### src/rtl/cell_truth_seq.sv
// cell_truth_seq
//   Clocked truth-table sequencer for an N-input, single-output standard cell.
//   It steps dut_in through every vector 0 .. 2**N_IN-1 in ascending order.
//   Each vector is held for SETTLE+1 cycles, and dut_out is sampled on the last one.
//   Each sample is compared against the packed EXPECT table, where bit i is the
//   expected output for vector i. The block counts mismatches and reports pass/fail.
//
// Parameters
//   N_IN    number of cell inputs (1..6)
//   EXPECT  expected output table, width 2**N_IN (default: NOR-N)
//   SETTLE  extra hold cycles per vector before sampling (0..15)
//
// Ports
//   clk        in   rising-edge clock
//   rst        in   synchronous active-high reset
//   start      in   begin a run (accepted only when idle)
//   dut_out    in   output of the cell under test
//   dut_in     out  vector driven onto the cell inputs (MSB = A1)
//   busy       out  run in progress
//   done       out  one-cycle pulse at the end of a run
//   pass       out  last completed run had zero mismatches
//   err_count  out  mismatch count of current/last run
//   fail_vec   out  first mismatching vector (0 if none)
//   fail_seen  out  at least one mismatch in current/last run
//
// Build option
//   CELL_SEQ_STOP_ON_FAIL_EN : when defined, the first mismatch ends the run.
module cell_truth_seq #(
    parameter int                    N_IN   = 3,
    parameter logic [2**N_IN-1:0]    EXPECT = {{(2**N_IN-1){1'b0}}, 1'b1},
    parameter int                    SETTLE = 2
) (
    input  logic              clk,
    input  logic              rst,
    input  logic              start,
    input  logic              dut_out,
    output logic [N_IN-1:0]   dut_in,
    output logic              busy,
    output logic              done,
    output logic              pass,
    output logic [N_IN:0]     err_count,
    output logic [N_IN-1:0]   fail_vec,
    output logic              fail_seen
);

    localparam logic [3:0] SETTLE_C = 4'(SETTLE);

    typedef enum logic [1:0] {
        S_IDLE,
        S_RUN,
        S_DONE
    } state_t;

    state_t            state_q;
    logic [N_IN-1:0]   idx_q;
    logic [3:0]        cnt_q;
    logic [N_IN:0]     err_q;
    logic [N_IN-1:0]   fvec_q;
    logic              fseen_q;
    logic              busy_q;
    logic              done_q;
    logic              pass_q;

    logic              mismatch;
    logic [N_IN:0]     err_d;
    logic              last_d;

    // An X/Z on dut_out must count as a mismatch, so the comparison is a case inequality.
    always_comb begin
        mismatch = (dut_out !== EXPECT[idx_q]);
        err_d    = err_q + {{N_IN{1'b0}}, mismatch};
`ifdef CELL_SEQ_STOP_ON_FAIL_EN
        last_d   = (idx_q == '1) || mismatch;
`else
        last_d   = (idx_q == '1);
`endif
    end

    always_ff @(posedge clk) begin
        if (rst) begin
            state_q <= S_IDLE;
            idx_q   <= '0;
            cnt_q   <= '0;
            err_q   <= '0;
            fvec_q  <= '0;
            fseen_q <= 1'b0;
            busy_q  <= 1'b0;
            done_q  <= 1'b0;
            pass_q  <= 1'b0;
        end else begin
            done_q <= 1'b0;
            unique case (state_q)
                S_IDLE: begin
                    if (start) begin
                        state_q <= S_RUN;
                        idx_q   <= '0;
                        cnt_q   <= '0;
                        err_q   <= '0;
                        fvec_q  <= '0;
                        fseen_q <= 1'b0;
                        pass_q  <= 1'b0;
                        busy_q  <= 1'b1;
                    end
                end
                S_RUN: begin
                    if (cnt_q != SETTLE_C) begin
                        cnt_q <= cnt_q + 4'd1;
                    end else begin
                        err_q <= err_d;
                        if (mismatch && !fseen_q) begin
                            fvec_q  <= idx_q;
                            fseen_q <= 1'b1;
                        end
                        // pass uses err_d so that a mismatch on the final sample is included.
                        if (last_d) begin
                            state_q <= S_DONE;
                            busy_q  <= 1'b0;
                            done_q  <= 1'b1;
                            pass_q  <= (err_d == '0);
                        end else begin
                            idx_q <= idx_q + N_IN'(1);
                            cnt_q <= '0;
                        end
                    end
                end
                S_DONE: begin
                    state_q <= S_IDLE;
                end
                default: begin
                    state_q <= S_IDLE;
                end
            endcase
        end
    end

    assign dut_in    = idx_q;
    assign busy      = busy_q;
    assign done      = done_q;
    assign pass      = pass_q;
    assign err_count = err_q;
    assign fail_vec  = fvec_q;
    assign fail_seen = fseen_q;

endmodule

### config.mk
export PLATFORM = ihp-sg13g2
export DESIGN_NAME = cell_truth_seq
export DESIGN_NICKNAME = d
export VERILOG_FILES = /design/src/rtl/cell_truth_seq.sv
export SDC_FILE = /design/constraint.sdc
export NUM_CORES = 1
export LEC_CHECK = 0
export BUFFER_PORTS_ARGS = -buffer_cell sg13g2_buf_2
export CORE_AREA = 18 18 81 84
export CTS_BUF_LIST = sg13g2_buf_8
export CTS_CLUSTER_SIZE = 6
export DETAILED_ROUTE_END_ITERATION = 8
export DIE_AREA = 0 0 99 102
export PLACE_DENSITY = 0.77
export REMOVE_ABC_BUFFERS = 1
export SLEW_MARGIN = 20
export SYNTH_ARGS = -nofsm -noshare
export SYNTH_HDL_FRONTEND = slang
export SYNTH_SLANG_ARGS = --single-unit
export TNS_END_PERCENT = 10
### constraint.sdc
create_clock -name clk -period 1.5 [get_ports clk]
set_clock_uncertainty 0.15 [all_clocks]
set_input_delay 0.375 -clock clk [delete_from_list [all_inputs] [get_ports clk]]
set_output_delay 0.375 -clock clk [all_outputs]
set_load 0.02 [all_outputs]
### ihp-sg13g2_excerpts/config.mk
# From ihp-sg13g2/config.mk (excerpt)
# The design's config.mk overrides what is set with ?=.
export DONT_USE_CELLS += \
sg13g2_lgcp_1 \
sg13g2_sighold \
sg13g2_slgcp_1 \
sg13g2_dfrbp_2
export IO_PLACER_V ?= Metal2
export IO_PLACER_H ?= Metal3
export MIN_ROUTING_LAYER    ?= Metal2
export MAX_ROUTING_LAYER    ?= Metal5
### ihp-sg13g2_excerpts/tech.lef
# From ihp-sg13g2/lef/sg13g2_tech.lef (excerpt)
LAYER Metal2
  TYPE ROUTING ;
  DIRECTION VERTICAL ;
  PITCH 0.48 ;
  WIDTH 0.20 ;
END Metal2
LAYER Metal3
  TYPE ROUTING ;
  DIRECTION HORIZONTAL ;
  PITCH 0.42 ;
  WIDTH 0.20 ;
END Metal3
LAYER Metal4
  TYPE ROUTING ;
  DIRECTION VERTICAL ;
  PITCH 0.48 ;
  WIDTH 0.20 ;
END Metal4
LAYER Metal5
  TYPE ROUTING ;
  DIRECTION HORIZONTAL ;
  PITCH 0.42 ;
  WIDTH 0.20 ;
END Metal5
# From ihp-sg13g2/lef/sg13g2_stdcell.lef (excerpt)
SITE CoreSite
  CLASS CORE ;
  SIZE 0.48 BY 3.78 ;
END CoreSite
### ihp-sg13g2_excerpts/setRC.tcl
# From ihp-sg13g2/setRC.tcl (excerpt)
# kohm/um and pF/um, for estimates until the routed wires are extracted.
set_layer_rc -layer Metal2 -resistance 2.53519E-03 -capacitance 1.69121E-04
set_layer_rc -layer Metal3 -resistance 1.54329E-03 -capacitance 1.82832E-04
set_layer_rc -layer Metal4 -resistance 6.31424E-04 -capacitance 1.66454E-04
set_layer_rc -layer Metal5 -resistance 6.84051E-04 -capacitance 8.57431E-05
set_wire_rc -signal -resistance 2.07259E-03 -capacitance 1.73072E-04
set_wire_rc -clock -resistance 2.48603E-03 -capacitance 1.44812E-04
### ihp-sg13g2_excerpts/cells.lib
/* An excerpt, not the whole library; the values are those that the flow read. It holds, for a
   selection of cell families, the type with the most total area after synthesis of the first run.
   It also covers part of the worst setup path after synthesis of the first run. Some of that path's
   arcs have their delay table, with only the index points near the path's slews and loads. Of an
   arc's conditions, only those that set its delay on the path are kept. Everything else is left
   out. */
/* ihp-sg13g2/lib/sg13g2_stdcell_typ_1p20V_25C.lib */
library (sg13g2_stdcell_typ_1p20V_25C) {
  delay_model : table_lookup;
  capacitive_load_unit (1,pf);
  leakage_power_unit : "1pW";
  time_unit : "1ns";
  voltage_unit : "1V";
  nom_temperature : 25;
  nom_voltage : 1.2;
  operating_conditions (sg13g2_stdcell_typ_1p20V_25C) {
    process : 1;
    temperature : 25;
    voltage : 1.2;
  }
  lu_table_template (TIMING_DELAY_7x7ds1) {
    variable_1 : input_net_transition;
    variable_2 : total_output_net_capacitance;
  }
  cell (sg13g2_a21o_1) {
    area : 12.7008;
    pin (X) {
      direction : "output";
      function : "((A1*A2)+B1)";
      max_capacitance : 0.3;
      timing () {
        related_pin : "A2";
        timing_sense : positive_unate;
        timing_type : combinational;
        when : "!B1";
        cell_rise (TIMING_DELAY_7x7ds1) {
          index_1 ("0.0186, 0.0966");
          index_2 ("0.001, 0.0234");
          values ( \
            "0.0846909, 0.155278", \
            "0.117911, 0.188922" \
          );
        }
      }
    }
    pin (A1) {
      direction : "input";
      capacitance : 0.00271758;
    }
    pin (A2) {
      direction : "input";
      capacitance : 0.00280734;
    }
    pin (B1) {
      direction : "input";
      capacitance : 0.00263163;
    }
  }
  cell (sg13g2_a21oi_1) {
    area : 9.072;
    cell_leakage_power : 114.477;
    pin (Y) {
      direction : "output";
      function : "!((A1*A2)+B1)";
      max_capacitance : 0.3;
      timing () {
        related_pin : "B1";
        timing_sense : negative_unate;
        timing_type : combinational;
        when : "(A1 * !A2)";
        cell_rise (TIMING_DELAY_7x7ds1) {
          index_1 ("0.0186, 0.0966");
          index_2 ("0.001, 0.0234");
          values ( \
            "0.0442518, 0.177882", \
            "0.0714742, 0.213119" \
          );
        }
      }
    }
    pin (A1) {
      direction : "input";
      capacitance : 0.00301392;
    }
    pin (A2) {
      direction : "input";
      capacitance : 0.00304949;
    }
    pin (B1) {
      direction : "input";
      capacitance : 0.00287829;
    }
  }
  cell (sg13g2_dfrbpq_1) {
    area : 48.9888;
    cell_leakage_power : 510.516;
    pin (Q) {
      direction : "output";
      function : "IQ";
      max_capacitance : 0.3;
    }
    pin (CLK) {
      direction : "input";
      capacitance : 0.00276968;
    }
    pin (D) {
      direction : "input";
      capacitance : 0.00141962;
    }
    pin (RESET_B) {
      direction : "input";
      capacitance : 0.00508666;
    }
    ff (IQ,IQN) {
      clear : "RESET_B'";
      clocked_on : "CLK";
      next_state : "D";
    }
  }
  cell (sg13g2_nand3_1) {
    area : 9.072;
    cell_leakage_power : 87.1848;
    pin (Y) {
      direction : "output";
      function : "!(A*B*C)";
      max_capacitance : 0.3;
    }
    pin (A) {
      direction : "input";
      capacitance : 0.00287977;
    }
    pin (B) {
      direction : "input";
      capacitance : 0.00300949;
    }
    pin (C) {
      direction : "input";
      capacitance : 0.00297917;
    }
  }
  cell (sg13g2_nand4_1) {
    area : 10.8864;
    pin (Y) {
      direction : "output";
      function : "!(A*B*C*D)";
      max_capacitance : 0.3;
      timing () {
        related_pin : "D";
        timing_sense : negative_unate;
        timing_type : combinational;
        cell_fall (TIMING_DELAY_7x7ds1) {
          index_1 ("0.0186, 0.0966, 0.174, 0.3294");
          index_2 ("0.001, 0.0234, 0.039");
          values ( \
            "0.0829563, 0.26089, 0.383439", \
            "0.108794, 0.289985, 0.412895", \
            "0.1265, 0.313436, 0.436884", \
            "0.15249, 0.354015, 0.480567" \
          );
        }
      }
    }
    pin (A) {
      direction : "input";
      capacitance : 0.00287103;
    }
    pin (B) {
      direction : "input";
      capacitance : 0.00301034;
    }
    pin (C) {
      direction : "input";
      capacitance : 0.00302907;
    }
    pin (D) {
      direction : "input";
      capacitance : 0.00299934;
    }
  }
  cell (sg13g2_nor2_1) {
    area : 7.2576;
    cell_leakage_power : 82.9235;
    pin (Y) {
      direction : "output";
      function : "!(A+B)";
      max_capacitance : 0.3;
    }
    pin (A) {
      direction : "input";
      capacitance : 0.00304068;
    }
    pin (B) {
      direction : "input";
      capacitance : 0.00291906;
    }
  }
  cell (sg13g2_o21ai_1) {
    area : 9.072;
    cell_leakage_power : 126.64;
    pin (Y) {
      direction : "output";
      function : "!((A1+A2)*B1)";
      max_capacitance : 0.3;
    }
    pin (A1) {
      direction : "input";
      capacitance : 0.00337155;
    }
    pin (A2) {
      direction : "input";
      capacitance : 0.0033406;
    }
    pin (B1) {
      direction : "input";
      capacitance : 0.00320963;
    }
  }
  cell (sg13g2_xnor2_1) {
    area : 14.5152;
    pin (Y) {
      direction : "output";
      function : "!(A^B)";
      max_capacitance : 0.3;
      timing () {
        related_pin : "B";
        timing_sense : positive_unate;
        timing_type : combinational;
        when : "A";
        cell_fall (TIMING_DELAY_7x7ds1) {
          index_1 ("0.0966, 0.174, 0.3294");
          index_2 ("0.001, 0.0234");
          values ( \
            "0.103958, 0.197621", \
            "0.124748, 0.219568", \
            "0.154555, 0.252014" \
          );
        }
      }
    }
    pin (A) {
      direction : "input";
      capacitance : 0.00562179;
    }
    pin (B) {
      direction : "input";
      capacitance : 0.00508831;
    }
  }
  cell (sg13g2_xor2_1) {
    area : 14.5152;
    pin (X) {
      direction : "output";
      function : "(A^B)";
      max_capacitance : 0.3;
      timing () {
        related_pin : "A";
        timing_sense : positive_unate;
        timing_type : combinational;
        when : "!B";
        cell_rise (TIMING_DELAY_7x7ds1) {
          index_1 ("0.0186, 0.0966");
          index_2 ("0.001, 0.0234");
          values ( \
            "0.0718354, 0.20564", \
            "0.108702, 0.241829" \
          );
        }
      }
    }
    pin (A) {
      direction : "input";
      capacitance : 0.00574527;
    }
    pin (B) {
      direction : "input";
      capacitance : 0.00513561;
    }
  }
}
# Yosys cells after proc, flatten, opt, wreduce, memory -nomap -nowiden
# Memories as Yosys holds them, arrays and structs flattened. A register that Yosys moved wholly into a read port is not among the register bits.
# Index checks and enable logic that the tools add are counted.
# W data, S select, Z words.
word_totals:
  register_bits: 20
  rom_bits: 8
  out_inout_bits: 14
  word_cells: 69
  memories: 1
op_classes:
  n_addsub: 3
  order_cmp: 1
  n_eq_ne: 10
  n_mux: 32
  bitwise: 1
  reduce_logical: 12
memory_table:
  columns: ["memory", "depth", "word_bits", "read_ports", "rd_clocked_by_memory_dff", "wr", "line", "source"]
  rows:
  - ["(no name shown)", 8, 1, 1, 1, 0, "70", "mismatch = (dut_out !== EXPECT[idx_q]);"]
op_table:
  columns: ["op", "count"]
  rows:
  - ["$mux W3", 7]
  - ["$mux W4", 4]
  - ["$pmux W4 S2", 2]
  - ["$pmux W3 S2", 2]
  - ["$reduce_and A4 Y1", 3]
  - ["$mux W1", 10]
  - ["$ne A2 B2 Y1 const B", 5]
  - ["$reduce_and A3 Y1", 3]
  - ["$mux W2", 3]
  - ["$pmux W1 S2", 3]
  - ["$add A4 B1 Y4", 1]
  - ["$add A4 B1 Y4 const B", 1]
  - ["$logic_not A4 Y1", 1]
  - ["$lt A3 B4 Y1 const B", 1]
  - ["$ne A4 B2 Y1 const B", 1]
  - ["$pmux W2 S2", 1]
  - ["$add A3 B1 Y3 const B", 1]
  - ["$eq A3 B3 Y1 const B", 1]
  - ["$ne A3 B3 Y1 const B", 1]
  - ["$reduce_or A3 Y1", 1]
  - ["$eq A2 B1 Y1 const B", 1]
  - ["$logic_not A2 Y1", 1]
  - ["$reduce_bool A2 Y1", 1]
  - ["$logic_and A1 B1 Y1", 1]
  - ["other kinds (3)", 3]

# Longest topological paths before layout
# Gate-level depths: netlist of the first run.
depth:
  depth_word: 8
  depth_mapped: 6

# Worst setup path before layout of the first run
# OpenSTA, ideal clock, no wires.
synth_timing:
  path_kind: "input port to flip-flop"
  startpoint: "input dut_out"
  endpoint: "register pass_q, in the netlist pass"
  arrival_ns: 1.011
  required_time_ns: 1.233
  slack_ns: 0.222
  path_stages: 5
  path_cell_list: "xor2_1 -> nand4_1 -> xnor2_1 -> a21oi_1 -> a21o_1"
synth_via:
  elab_chain_cells: 6
synth_lines:
  columns: ["element", "line", "source"]
  rows:
  - ["from (decl)", "36", "input logic dut_out,"]
  - ["$nex A1 B1 Y1", "70", null]
  - ["$add A4 B1 Y4", "71", "err_d = err_q + {{N_IN{1'b0}}, mismatch};"]
  - ["$logic_not A4 Y1", "119", "pass_q <= (err_d == '0);"]
  - ["$mux W1", "115", "if (last_d) begin"]
  - ["$mux W1", "106", "if (cnt_q != SETTLE_C) begin"]
  - ["$pmux W1 S2", "92", "unique case (state_q)"]
  - ["to (signal assigned)", "119", null]
  - ["to (decl)", "62", "logic pass_q;"]
# No other way between the ends. The select of a mux whose other input is x is not followed.
# A chain may end at the register's enable or synchronous reset.

# Worst setup path after layout of the first run
# Ends and elaborated chain as after synthesis.

# The excerpt's cells in the synthesized netlist of the first run
synth_cell_usage:
  columns: ["cell", "count", "total_area_um2"]
  rows:
  - ["dfrbpq_1", 21, 1028.8]
  - ["a21oi_1", 18, 163.3]
  - ["o21ai_1", 11, 99.8]
  - ["nand3_1", 8, 72.6]
  - ["nand4_1", 5, 54.4]
  - ["nor2_1", 7, 50.8]
  - ["xnor2_1", 2, 29.0]
  - ["xor2_1", 1, 14.5]
  - ["a21o_1", 1, 12.7]
  - ["types not in the excerpt (17)", 44, 411.8]
  - ["all cells", 118, 1937.7]

# Worst setup path after synthesis of the first run, arc by arc
# OpenSTA, ideal clock, no wires.
synth_path_start:
  path_kind: "input port to flip-flop"
  port_arrival_ns: 0.3750
synth_arcs:
  columns: ["cell", "arc", "edges", "in_slew_ns", "load_cap_pF", "arc_delay_ns", "out_arrival_ns"]
  rows:
  - ["xor2_1", "A->X", "rise->rise", 0.0000, 0.0148, 0.1455, 0.5205]
  - ["nand4_1", "D->Y", "rise->fall", 0.1489, 0.0081, 0.1795, 0.7000]
  - ["xnor2_1", "B->Y", "fall->fall", 0.1461, 0.0057, 0.1369, 0.8370]
  - ["a21oi_1", "B1->Y", "fall->rise", 0.0624, 0.0028, 0.0710, 0.9079]
  - ["a21o_1", "A2->X", "rise->rise", 0.0580, 0.0014, 0.1028, 1.0107]
synth_capture:
  arrival_ns: 1.0107
  required_time_ns: 1.2330
  slack_ns: 0.2224

==> impl_results.md, run 1 <==
* Combinational power share at 5.4%
* Nets at 168
* Hold path startpoint: fail_vec[2]$_SDFFE_PP0P_
* Hold_buf cts at 0
* I/O Buffers at 17
* N_taps at 0
* Clock buffer count from CTS at 5
* Int Power at 1.041 mW
* DRC viols at 0
* Area delta synth->final at 23.22%
* Run status: completed
* Max Slew Vio Count at 0
* Synthesis Warnings at 1
* Antenna cells at 0
* P_sw at 0.1951 mW
* Total track usage at 5.236%
* Worst skew pair latency at 0.14 ns
* Largest family of logic cells by synthesized area: simple AND/OR/NAND/NOR gates
* Worst-path clk slew at 0.03 ns
* Global-route wire length before repair at 5.709 mm
* Xor and xnor area share after synthesis at 2.247%
* CP max stage delay at 0.21 ns
* WL/cell at 20.38 um
* Hold EP: fail_vec[2]$_SDFFE_PP0P_
* CP max stage cell: nand4_1
* Vias at 946
* Post-layout min period at 1.320 ns
* Sink Count at 21
* Final setup vio count at 0
* Nature of the critical path endpoint: flop
* Post-synthesis mux area share at 0%
* GRT overflow at 0
* Worst slew pin tran at 0.2212 ns
* Worst hold path cell count at 2
* Rows at 17
* Root buffer cell: buf_8
* Total Routed Length at 3.363 mm
* Fraction of layout cells with a size suffix above 1 at 16.36%
* Accumulated negative setup slack at 0 ns
* Pwr per Cell Area at 517.9 nW/um^2
* R2R Path Start: cnt_q[1]$_SDFFE_PP0P_
* Fin Hold WS at 0.1462 ns
* Rel. slew slack at 91.18%
* Cells after synthesis at 118
* Cell taking the most area after synthesis: dfrbpq_1
* Clock power share at 32.1%
* Final worst path period share at 88.03%
* Leakage at 108.4 nW
* Die Width at 99 um
* Core box area at 4010 um^2
* Unrepaired setup endpoints after global routing: no
* Compound-cell area share of the yosys netlist at 14.79%
* Placement Setup Slack at 0.05321 ns
* Sw Ratio at 15.78%
* Total of max-cap violations at 0
* RePlAce Congestion at 0.4699
* H-tree depth at 2
* Post-CTS resize count at 0
* Die Y at 102 um
* Via/cell ratio at 5.733
* Simple-gate share of the synthesized area at 26.78%
* Top-area cell type share of the netlist area at 53.09%
* Worst Path Required at 1.37 ns
* Pre-antenna DRT Iters at 4
* Initial antenna violation count at 0
* HP Class: reg -> reg
* Synth top area cells: dfrbpq_1 53%, a21oi_1 8.4%, o21ai_1 5.1%
* RR Endpoint: err_count[2]$_SDFFE_PP0P_
* Final instance area at 2388 um^2
* Routed Antenna Nets at 0
* Number of global-route vias before repair at 959
* Sequential-to-total area share from yosys stat at 53.09%
* Post-Syn Area at 1938 um^2
* Fmax at 0.7574 GHz
* Starting Density at 48.33%
* Post-route setup slack at 0.1796 ns
* Initial drt markers at 99
* CP cell instances: buf_2 -> xor2_1 -> nand4_1 -> xnor2_1 -> a21oi_1 -> a21o_1
* DP Area at 2253 um^2
* Hold Fails Final Rpt at 0
* Clock buffer depth at 2
* Critical path type: in -> reg
* Worst r2r path cells at 6
* VDD IR max at 5820 uV
* Critical path arrival at 1.19 ns
* Yosys reg bits at 21
* Utilization after layout at 59.55%
* Largest net degree at the start of global routing at 9
* Final Power at 1.237 mW
* Crit start category: input pin
* Placed Cells at 157
* Reg2Reg Setup Slack at 0.21 ns
* Synth unique cells at 26
* Sequential Power Share at 62.5%
* # Post-CTS Setup Buffers at 0
* Ports at 18
* Non-filler cells, final at 165
* CTS tree: built
* HPWL after detailed placement at 2.571 mm
* Pins over their fanout limit at 0
* Max FO, Critical Path at 5
* Avg Inst Size Synth at 16.42 um^2
* Die Footprint at 10100 um^2
==> power groups by stage <==
stage	sequential, mW	combinational (mW)	clock, mW
floorplan	0.780	0.0394	0
global placement	0.779	0.0642	0
detailed placement	0.779	0.0663	0
CTS	0.772	0.0664	0.409
global route	0.773	0.0766	0.433
finish	0.772	0.0674	0.397
==> layer usage <==
layer   vias to the layer above  share of wire [%]  global-route usage [%]  wire, um
Metal3                       18                 41                   7.878      1364
Metal1                      506                  -                       -         -
Metal5                        -                  0                       0         0
Metal4                        0                2.8                       0        94
Metal2                      422                 57                   13.63      1903
==> placed cells by master, fill, tap and decap left out <==
master	Yosys	layout
and2_1	3	3
nand3_1	8	8
or4_2	1	1
nand4_1	5	5
nor3_1	5	5
and3_1	1	1
buf_2	3	17
nand2b_1	6	6
buf_8	0	5
tiehi	1	21
xor2_1	1	1
a22oi_1	1	1
nand2_1	9	9
a21o_1	1	1
a21oi_1	18	18
nor2_2	1	1
o21ai_1	11	11
inv_1	2	5
nor2b_2	2	2
or3_1	1	1
buf_1	2	6
nor2b_1	1	1
nor2_1	7	7
buf_4	0	1
xnor2_1	2	2
nor4_1	1	1
dfrbpq_1	21	21
nand3b_1	4	4
==> critical path: cells and delay by family <==
| family | cells | cell delay [ns] |
|---|---|---|
| compound gates | 2 | 0.20 |
| xor+xnor | 2 | 0.35 |
| buf+inv | 1 | 0.06 |
| simple gates | 1 | 0.21 |
==> state kept, by name, summed over array words and instances, names as in the netlist, named ones only <==
register	cells
cnt_q	4
err_count	4
dut_in	3
fail_vec	3
state_q	2
busy	1
done	1
fail_seen	1
pass	1
==> how the worst max path moves through the flow <==
stage	from	cells after the start	to	slack, ns
floorplan	state_q[0]$_SDFFE_PP0P_	5	fail_vec[0]$_SDFFE_PP0P_	0.21
global placement	dut_out	6	pass$_SDFFE_PP0P_	0.11
detailed placement	dut_out	6	pass$_SDFFE_PP0P_	0.05
CTS	dut_out	6	pass$_SDFFE_PP0P_	0.20
global route	cnt_q[0]$_SDFFE_PP0P_	6	err_count[2]$_SDFFE_PP0P_	0.09
finish	dut_out	6	pass$_SDFFE_PP0P_	0.18
==> final cells by class <==
class | instances | area [um^2]
Inverter | 2 | 10.89
Multi-Input combinational cell | 89 | 849.1
Clock inverter | 3 | 16.33
Fill cell | 235 | 1622
Clock buffer | 5 | 117.9
Tie cell | 21 | 152.4
Timing Repair Buffer | 24 | 212.3
Sequential cell | 21 | 1029
==> cells in the mapped netlist <==
library cell,count
nor3_1,5
tiehi,1
buf_1,2
or3_1,1
nand4_1,5
nor2_2,1
nor2_1,7
nor2b_1,1
nor4_1,1
inv_1,2
buf_2,3
nand2b_1,6
or4_2,1
a21oi_1,18
nand2_1,9
a21o_1,1
a22oi_1,1
xnor2_1,2
nand3b_1,4
o21ai_1,11
and3_1,1
nor2b_2,2
dfrbpq_1,21
and2_1,3
xor2_1,1
nand3_1,8
==> kinds of logic (layout without fill, tap and decap cells) <==
logic type	count (synthesis)	in the layout
buf+inv	7	34
other cells	1	21
xor+xnor	3	3
simple gates	55	55
flops	21	21
compound gates	31	31
Power figures use the tool's default switching activity.
==> inputs of run 2 (changes only) <==
Settings changed: PLACE_DENSITY 0.77 to 0.85.
==> impl_results.md, run 2 (synthesized netlist as in run 1, its figures left out) <==
* Worst Path Required at 1.37 ns (about the same)
* Total Routed Length at 3.146 mm (was 3.363 mm)
* Rel. slew slack at 90.98% (was 91.18%)
* Worst r2r path cells at 6 (unchanged)
* Antenna cells at 0 (unchanged)
* WL/cell at 19.07 um (was 20.38 um)
* CP cell instances: buf_2 -> xor2_1 -> nand4_1 -> xnor2_1 -> a21oi_1 -> a21o_1 (unchanged)
* Rows at 17 (unchanged)
* Critical path type: in -> reg (unchanged)
* Clock buffer depth at 2 (unchanged)
* Clock buffer count from CTS at 5 (unchanged)
* # Post-CTS Setup Buffers at 0 (unchanged)
* Hold path startpoint: fail_vec[0]$_SDFFE_PP0P_ (was fail_vec[2]$_SDFFE_PP0P_)
* Worst-path clk slew at 0.03 ns (about the same)
* Pre-antenna DRT Iters at 5 (was 4)
* RePlAce Congestion at 0.4704 (was 0.4699)
* Number of global-route vias before repair at 903 (was 959)
* Pins over their fanout limit at 0 (unchanged)
* Routed Antenna Nets at 0 (unchanged)
* Fmax at 0.7737 GHz (was 0.7574 GHz)
* Ports at 18 (unchanged)
* Reg2Reg Setup Slack at 0.21 ns (about the same)
* Initial drt markers at 28 (was 99)
* Die Y at 102 um (unchanged)
* Worst slew pin tran at 0.2261 ns (was 0.2212 ns)
* CTS tree: built (unchanged)
* RR Endpoint: pass$_SDFFE_PP0P_ (was err_count[2]$_SDFFE_PP0P_)
* Final Power at 1.235 mW (was 1.237 mW)
* Nets at 168 (unchanged)
* Area delta synth->final at 22.94% (was 23.22%)
* Global-route wire length before repair at 5.292 mm (was 5.709 mm)
* Final setup vio count at 0 (unchanged)
* Most frequent cells in the layout: 21 x dfrbpq_1, 21 x tiehi, 18 x a21oi_1, 18 x buf_2, 11 x o21ai_1 (was 21 x dfrbpq_1, 21 x tiehi, 18 x a21oi_1, 17 x buf_2, 11 x o21ai_1)
* Leakage at 110.2 nW (was 108.4 nW)
* Sw Ratio at 15.69% (was 15.78%)
* Pwr per Cell Area at 518.3 nW/um^2 (was 517.9 nW/um^2)
* Die Width at 99 um (unchanged)
* HPWL after detailed placement at 2.409 mm (was 2.571 mm)
* Post-layout min period at 1.292 ns (was 1.320 ns)
* Hold EP: fail_vec[0]$_SDFFE_PP0P_ (was fail_vec[2]$_SDFFE_PP0P_)
* GRT overflow at 0 (unchanged)
* Hold_buf cts at 0 (unchanged)
* Total of max-cap violations at 0 (unchanged)
* Worst skew pair latency at 0.14 ns (about the same)
* Placed Cells at 157 (unchanged)
* Vias at 902 (was 946)
* Non-filler cells, final at 165 (unchanged)
* Crit start category: input pin (unchanged)
* Post-route setup slack at 0.2075 ns (was 0.1796 ns)
* Largest net degree at the start of global routing at 9 (unchanged)
* Combinational power share at 5.3% (was 5.4%)
* Sequential Power Share at 62.6% (was 62.5%)
* Fillers at 228 (was 235)
* Hold Fails Final Rpt at 0 (unchanged)
* H-tree depth at 2 (unchanged)
* Initial antenna violation count at 0 (unchanged)
* Fraction of layout cells with a size suffix above 1 at 16.36% (unchanged)
* Post-CTS resize count at 0 (unchanged)
* Critical path arrival at 1.17 ns (was 1.19 ns)
* Int Power at 1.041 mW (about the same)
* Max FO, Critical Path at 5 (unchanged)
* Sink Count at 21 (unchanged)
* Run status: completed (unchanged)
* Via/cell ratio at 5.467 (was 5.733)
* CP max stage cell: nand4_1 (unchanged)
* R2R Path Start: cnt_q[1]$_SDFFE_PP0P_ (unchanged)
* Max Slew Vio Count at 0 (unchanged)
* Placement Setup Slack at 0.07321 ns (was 0.05321 ns)
* Starting Density at 48.33% (unchanged)
* Accumulated negative setup slack at 0 ns (unchanged)
* DRC viols at 0 (unchanged)
* N_taps at 0 (unchanged)
* HP Class: reg -> reg (unchanged)
* P_sw at 0.1937 mW (was 0.1951 mW)
* Root buffer cell: buf_8 (unchanged)
* Die Footprint at 10100 um^2 (unchanged)
* Clock power share at 32.1% (about the same)
* CP max stage delay at 0.20 ns (was 0.21 ns)
* Final worst path period share at 86.16% (was 88.03%)
* Core box area at 4010 um^2 (unchanged)
* Worst hold path cell count at 2 (unchanged)
* Unrepaired setup endpoints after global routing: no (unchanged)
* Nature of the critical path endpoint: flop (unchanged)
* VDD IR max at 3544 uV (was 5820 uV)
* Total track usage at 4.850% (was 5.236%)
* I/O Buffers at 17 (unchanged)
-- run 2: cell types whose count changed in the layout (fill, tap and decap cells not counted) --
cell   change
buf_2      +1
buf_4      -1
-- run 2: power groups by stage --
stage,clock network (mW),registers [mW],logic (mW)
after floorplan,0,0.780,0.0394
after global placement,0,0.778,0.0626
after detailed placement,0,0.779,0.0647
after CTS,0.408,0.773,0.0649
after global routing,0.432,0.773,0.0747
final,0.396,0.773,0.0659
-- run 2: worst max path at each step --
stage / slack, ns / from / endpoint
after floorplan: 0.21 / state_q[0]$_SDFFE_PP0P_ / fail_vec[0]$_SDFFE_PP0P_
after global placement: 0.11 / dut_out / pass$_SDFFE_PP0P_
after detailed placement: 0.07 / dut_out / pass$_SDFFE_PP0P_
after CTS: 0.19 / cnt_q[1]$_SDFFE_PP0P_ / pass$_SDFFE_PP0P_
after global routing: 0.06 / state_q[0]$_SDFFE_PP0P_ / cnt_q[1]$_SDFFE_PP0P_
final: 0.21 / dut_out / pass$_SDFFE_PP0P_
-- run 2: metrics by stage --
stage | utilization [%] | cell area (um^2) | hold slack, ns
2_1_floorplan | - | 2041 | 0.1568
3_3_place_gp | 56.06 | 2248 | 0.1334
3_5_place_dp | 56.06 | 2248 | 0.1349
4_1_cts | 59.41 | 2382 | 0.1435
5_1_grt | 59.41 | 2382 | 0.1667
6_report | 59.41 | 2382 | 0.1379
-- run 2: layout make-up --
class	count	area, um^2	share of cell area (%)
flip-flops and latches	21	1029	43.18
inverters	2	10.89	0.4570
clock inverters	3	16.33	0.6855
tie cells	21	152.4	6.398
multi-input cells	89	849.1	35.64
repair buffers	24	206.8	8.682
clock buffers	5	117.9	4.950
-- run 2: worst max-delay path: cells and delay by family --
kind | cells | cell delay, ns
AO/OA/AOI/OAI | 2 | 0.19
XOR/XNOR | 2 | 0.34
buffers and inverters | 1 | 0.07
AND/OR/NAND/NOR | 1 | 0.20
-- run 2: layer usage --
| metal | vias to the layer above | routed length, um | GRT usage [%] |
|---|---|---|---|
| Metal1 | 507 | - | - |
| Metal2 | 372 | 1797 | 12.65 |
| Metal3 | 23 | 1276 | 7.284 |
| Metal4 | 0 | 72 | 0 |
| Metal5 | - | 0 | 0 |
==> inputs of run 3 (changes only) <==
Settings changed: RECOVER_POWER set to 100.
==> impl_results.md, run 3 (synthesized netlist as in run 1, its figures left out) <==
* Run status: completed (unchanged)
* Ports at 18 (unchanged)
* Nets at 168 (unchanged)
* Most frequent cells in the layout: 21 x dfrbpq_1, 21 x tiehi, 21 x buf_1, 18 x a21oi_1, 11 x o21ai_1 (was 21 x dfrbpq_1, 21 x tiehi, 18 x a21oi_1, 18 x buf_2, 11 x o21ai_1)
* Via/cell ratio at 5.648 (was 5.467)
* Initial drt markers at 35 (was 28)
* Total track usage at 4.850% (unchanged)
* Utilization after layout at 58.64% (was 59.41%)
* Pwr per Cell Area at 524.6 nW/um^2 (was 518.3 nW/um^2)
* Critical path arrival at 1.18 ns (was 1.17 ns)
* I/O Buffers at 17 (unchanged)
* R2R Path Start: cnt_q[1]$_SDFFE_PP0P_ (unchanged)
* CP cell instances: buf_1 -> xor2_1 -> nand4_1 -> xnor2_1 -> a21oi_1 -> a21o_1 (was buf_2 -> xor2_1 -> nand4_1 -> xnor2_1 -> a21oi_1 -> a21o_1)
* Setup crit start: dut_out (unchanged)
* Accumulated negative setup slack at 0 ns (unchanged)
* Core box area at 4010 um^2 (unchanged)
* Final worst path period share at 87.33% (was 86.16%)
* Worst Path Required at 1.37 ns (about the same)
* Nature of the critical path endpoint: flop (unchanged)
* WL/cell at 19.02 um (was 19.07 um)
* Post-layout min period at 1.310 ns (was 1.292 ns)
* Starting Density at 48.33% (unchanged)
* Pins over their fanout limit at 0 (unchanged)
* N_taps at 0 (unchanged)
* Clock buffer count from CTS at 5 (unchanged)
* Hold path startpoint: fail_vec[0]$_SDFFE_PP0P_ (unchanged)
* CP max stage delay at 0.20 ns (about the same)
* VDD IR max at 3545 uV (was 3544 uV)
* Largest net degree at the start of global routing at 9 (unchanged)
* Critical path type: in -> reg (unchanged)
* Area delta synth->final at 21.35% (was 22.94%)
* Worst skew pair latency at 0.14 ns (about the same)
* H-tree depth at 2 (unchanged)
* GRT overflow at 0 (unchanged)
* Rows at 17 (unchanged)
* Die Width at 99 um (unchanged)
* Root buffer cell: buf_8 (unchanged)
* Worst-path clk slew at 0.03 ns (about the same)
* Die Footprint at 10100 um^2 (unchanged)
* Hold_buf cts at 0 (unchanged)
* Number of global-route vias before repair at 903 (unchanged)
* Post-CTS resize count at 0 (unchanged)
* Max FO, Critical Path at 5 (unchanged)
* Global-route wire length before repair at 5.292 mm (unchanged)
* Max Slew Vio Count at 0 (unchanged)
* Pre-antenna DRT Iters at 4 (was 5)
* Total of max-cap violations at 0 (unchanged)
* # Post-CTS Setup Buffers at 0 (unchanged)
* Vias at 932 (was 902)
* Hold Fails Final Rpt at 0 (unchanged)
* Crit start category: input pin (unchanged)
* RePlAce Congestion at 0.4704 (unchanged)
* Final setup vio count at 0 (unchanged)
* HPWL after detailed placement at 2.409 mm (unchanged)
* HP Class: reg -> reg (unchanged)
* CTS tree: built (unchanged)
* Leakage at 108.9 nW (was 110.2 nW)
* Initial antenna violation count at 0 (unchanged)
* Fmax at 0.7634 GHz (was 0.7737 GHz)
* DRC viols at 0 (unchanged)
* Fraction of layout cells with a size suffix above 1 at 6.667% (was 16.36%)
* Total Routed Length at 3.139 mm (was 3.146 mm)
* Routed Antenna Nets at 0 (unchanged)
* Die Y at 102 um (unchanged)
* Sink Count at 21 (unchanged)
* Antenna cells at 0 (unchanged)
* Worst slew pin tran at 0.2263 ns (was 0.2261 ns)
* Unrepaired setup endpoints after global routing: no (unchanged)
* CP max stage cell: xor2_1 (was nand4_1)
* Rel. slew slack at 90.97% (was 90.98%)
* Clock buffer depth at 2 (unchanged)
==> run 3: worst paths after layout <==
check,cells past startpoint,end,slack (ns)
worst max-delay path,6,pass$_SDFFE_PP0P_,0.19
worst min register to register,2,fail_vec[0]$_SDFFE_PP0P_,0.14
worst max register to register,5,fail_vec[2]$_SDFFE_PP0P_,0.20
worst min-delay path,2,fail_vec[0]$_SDFFE_PP0P_,0.14
==> run 3: final cells by class <==
type	instances	area, um^2
Clock inverter	3	16.33
Multi-Input combinational cell	89	845.5
Timing Repair Buffer	24	179.6
Tie cell	21	152.4
Fill cell	241	1658
Sequential cell	21	1029
Clock buffer	5	117.9
Inverter	2	10.89
==> run 3: critical path: cells and delay by family <==
kind	cells	cell delay, ns
simple gates	1	0.20
buf+inv	1	0.08
compound gates	2	0.19
xor+xnor	2	0.35
==> run 3: metrics by stage <==
stage          area (um^2)  worst slack, ns  hold slack, ns  power (mW)  std cells
2_1_floorplan         2041           0.2116          0.1568      0.8197        133
3_3_place_gp          2248           0.1105          0.1334      0.8411        157
3_5_place_dp          2248          0.07321          0.1349      0.8437        157
4_1_cts               2382           0.1907          0.1435       1.246        165
5_1_grt               2351          0.03502          0.1653       1.278        165
6_report              2351           0.1901          0.1352       1.234        165
==> run 3: layer usage <==
layer,vias up,global-route usage (%),share of wire [%],wire length (um)
Metal5,-,0,0,0
Metal4,0,0,2.1,67
Metal3,18,7.284,42,1305
Metal1,506,-,-,-
Metal2,408,12.65,56,1766
==> run 3: power by group <==
part,internal [mW],switching [mW],total (mW)
Combinational,0.0213,0.0434,0.0647
Clock,0.251,0.145,0.396
Sequential,0.767,0.00581,0.773
Total,1.04,0.194,1.23
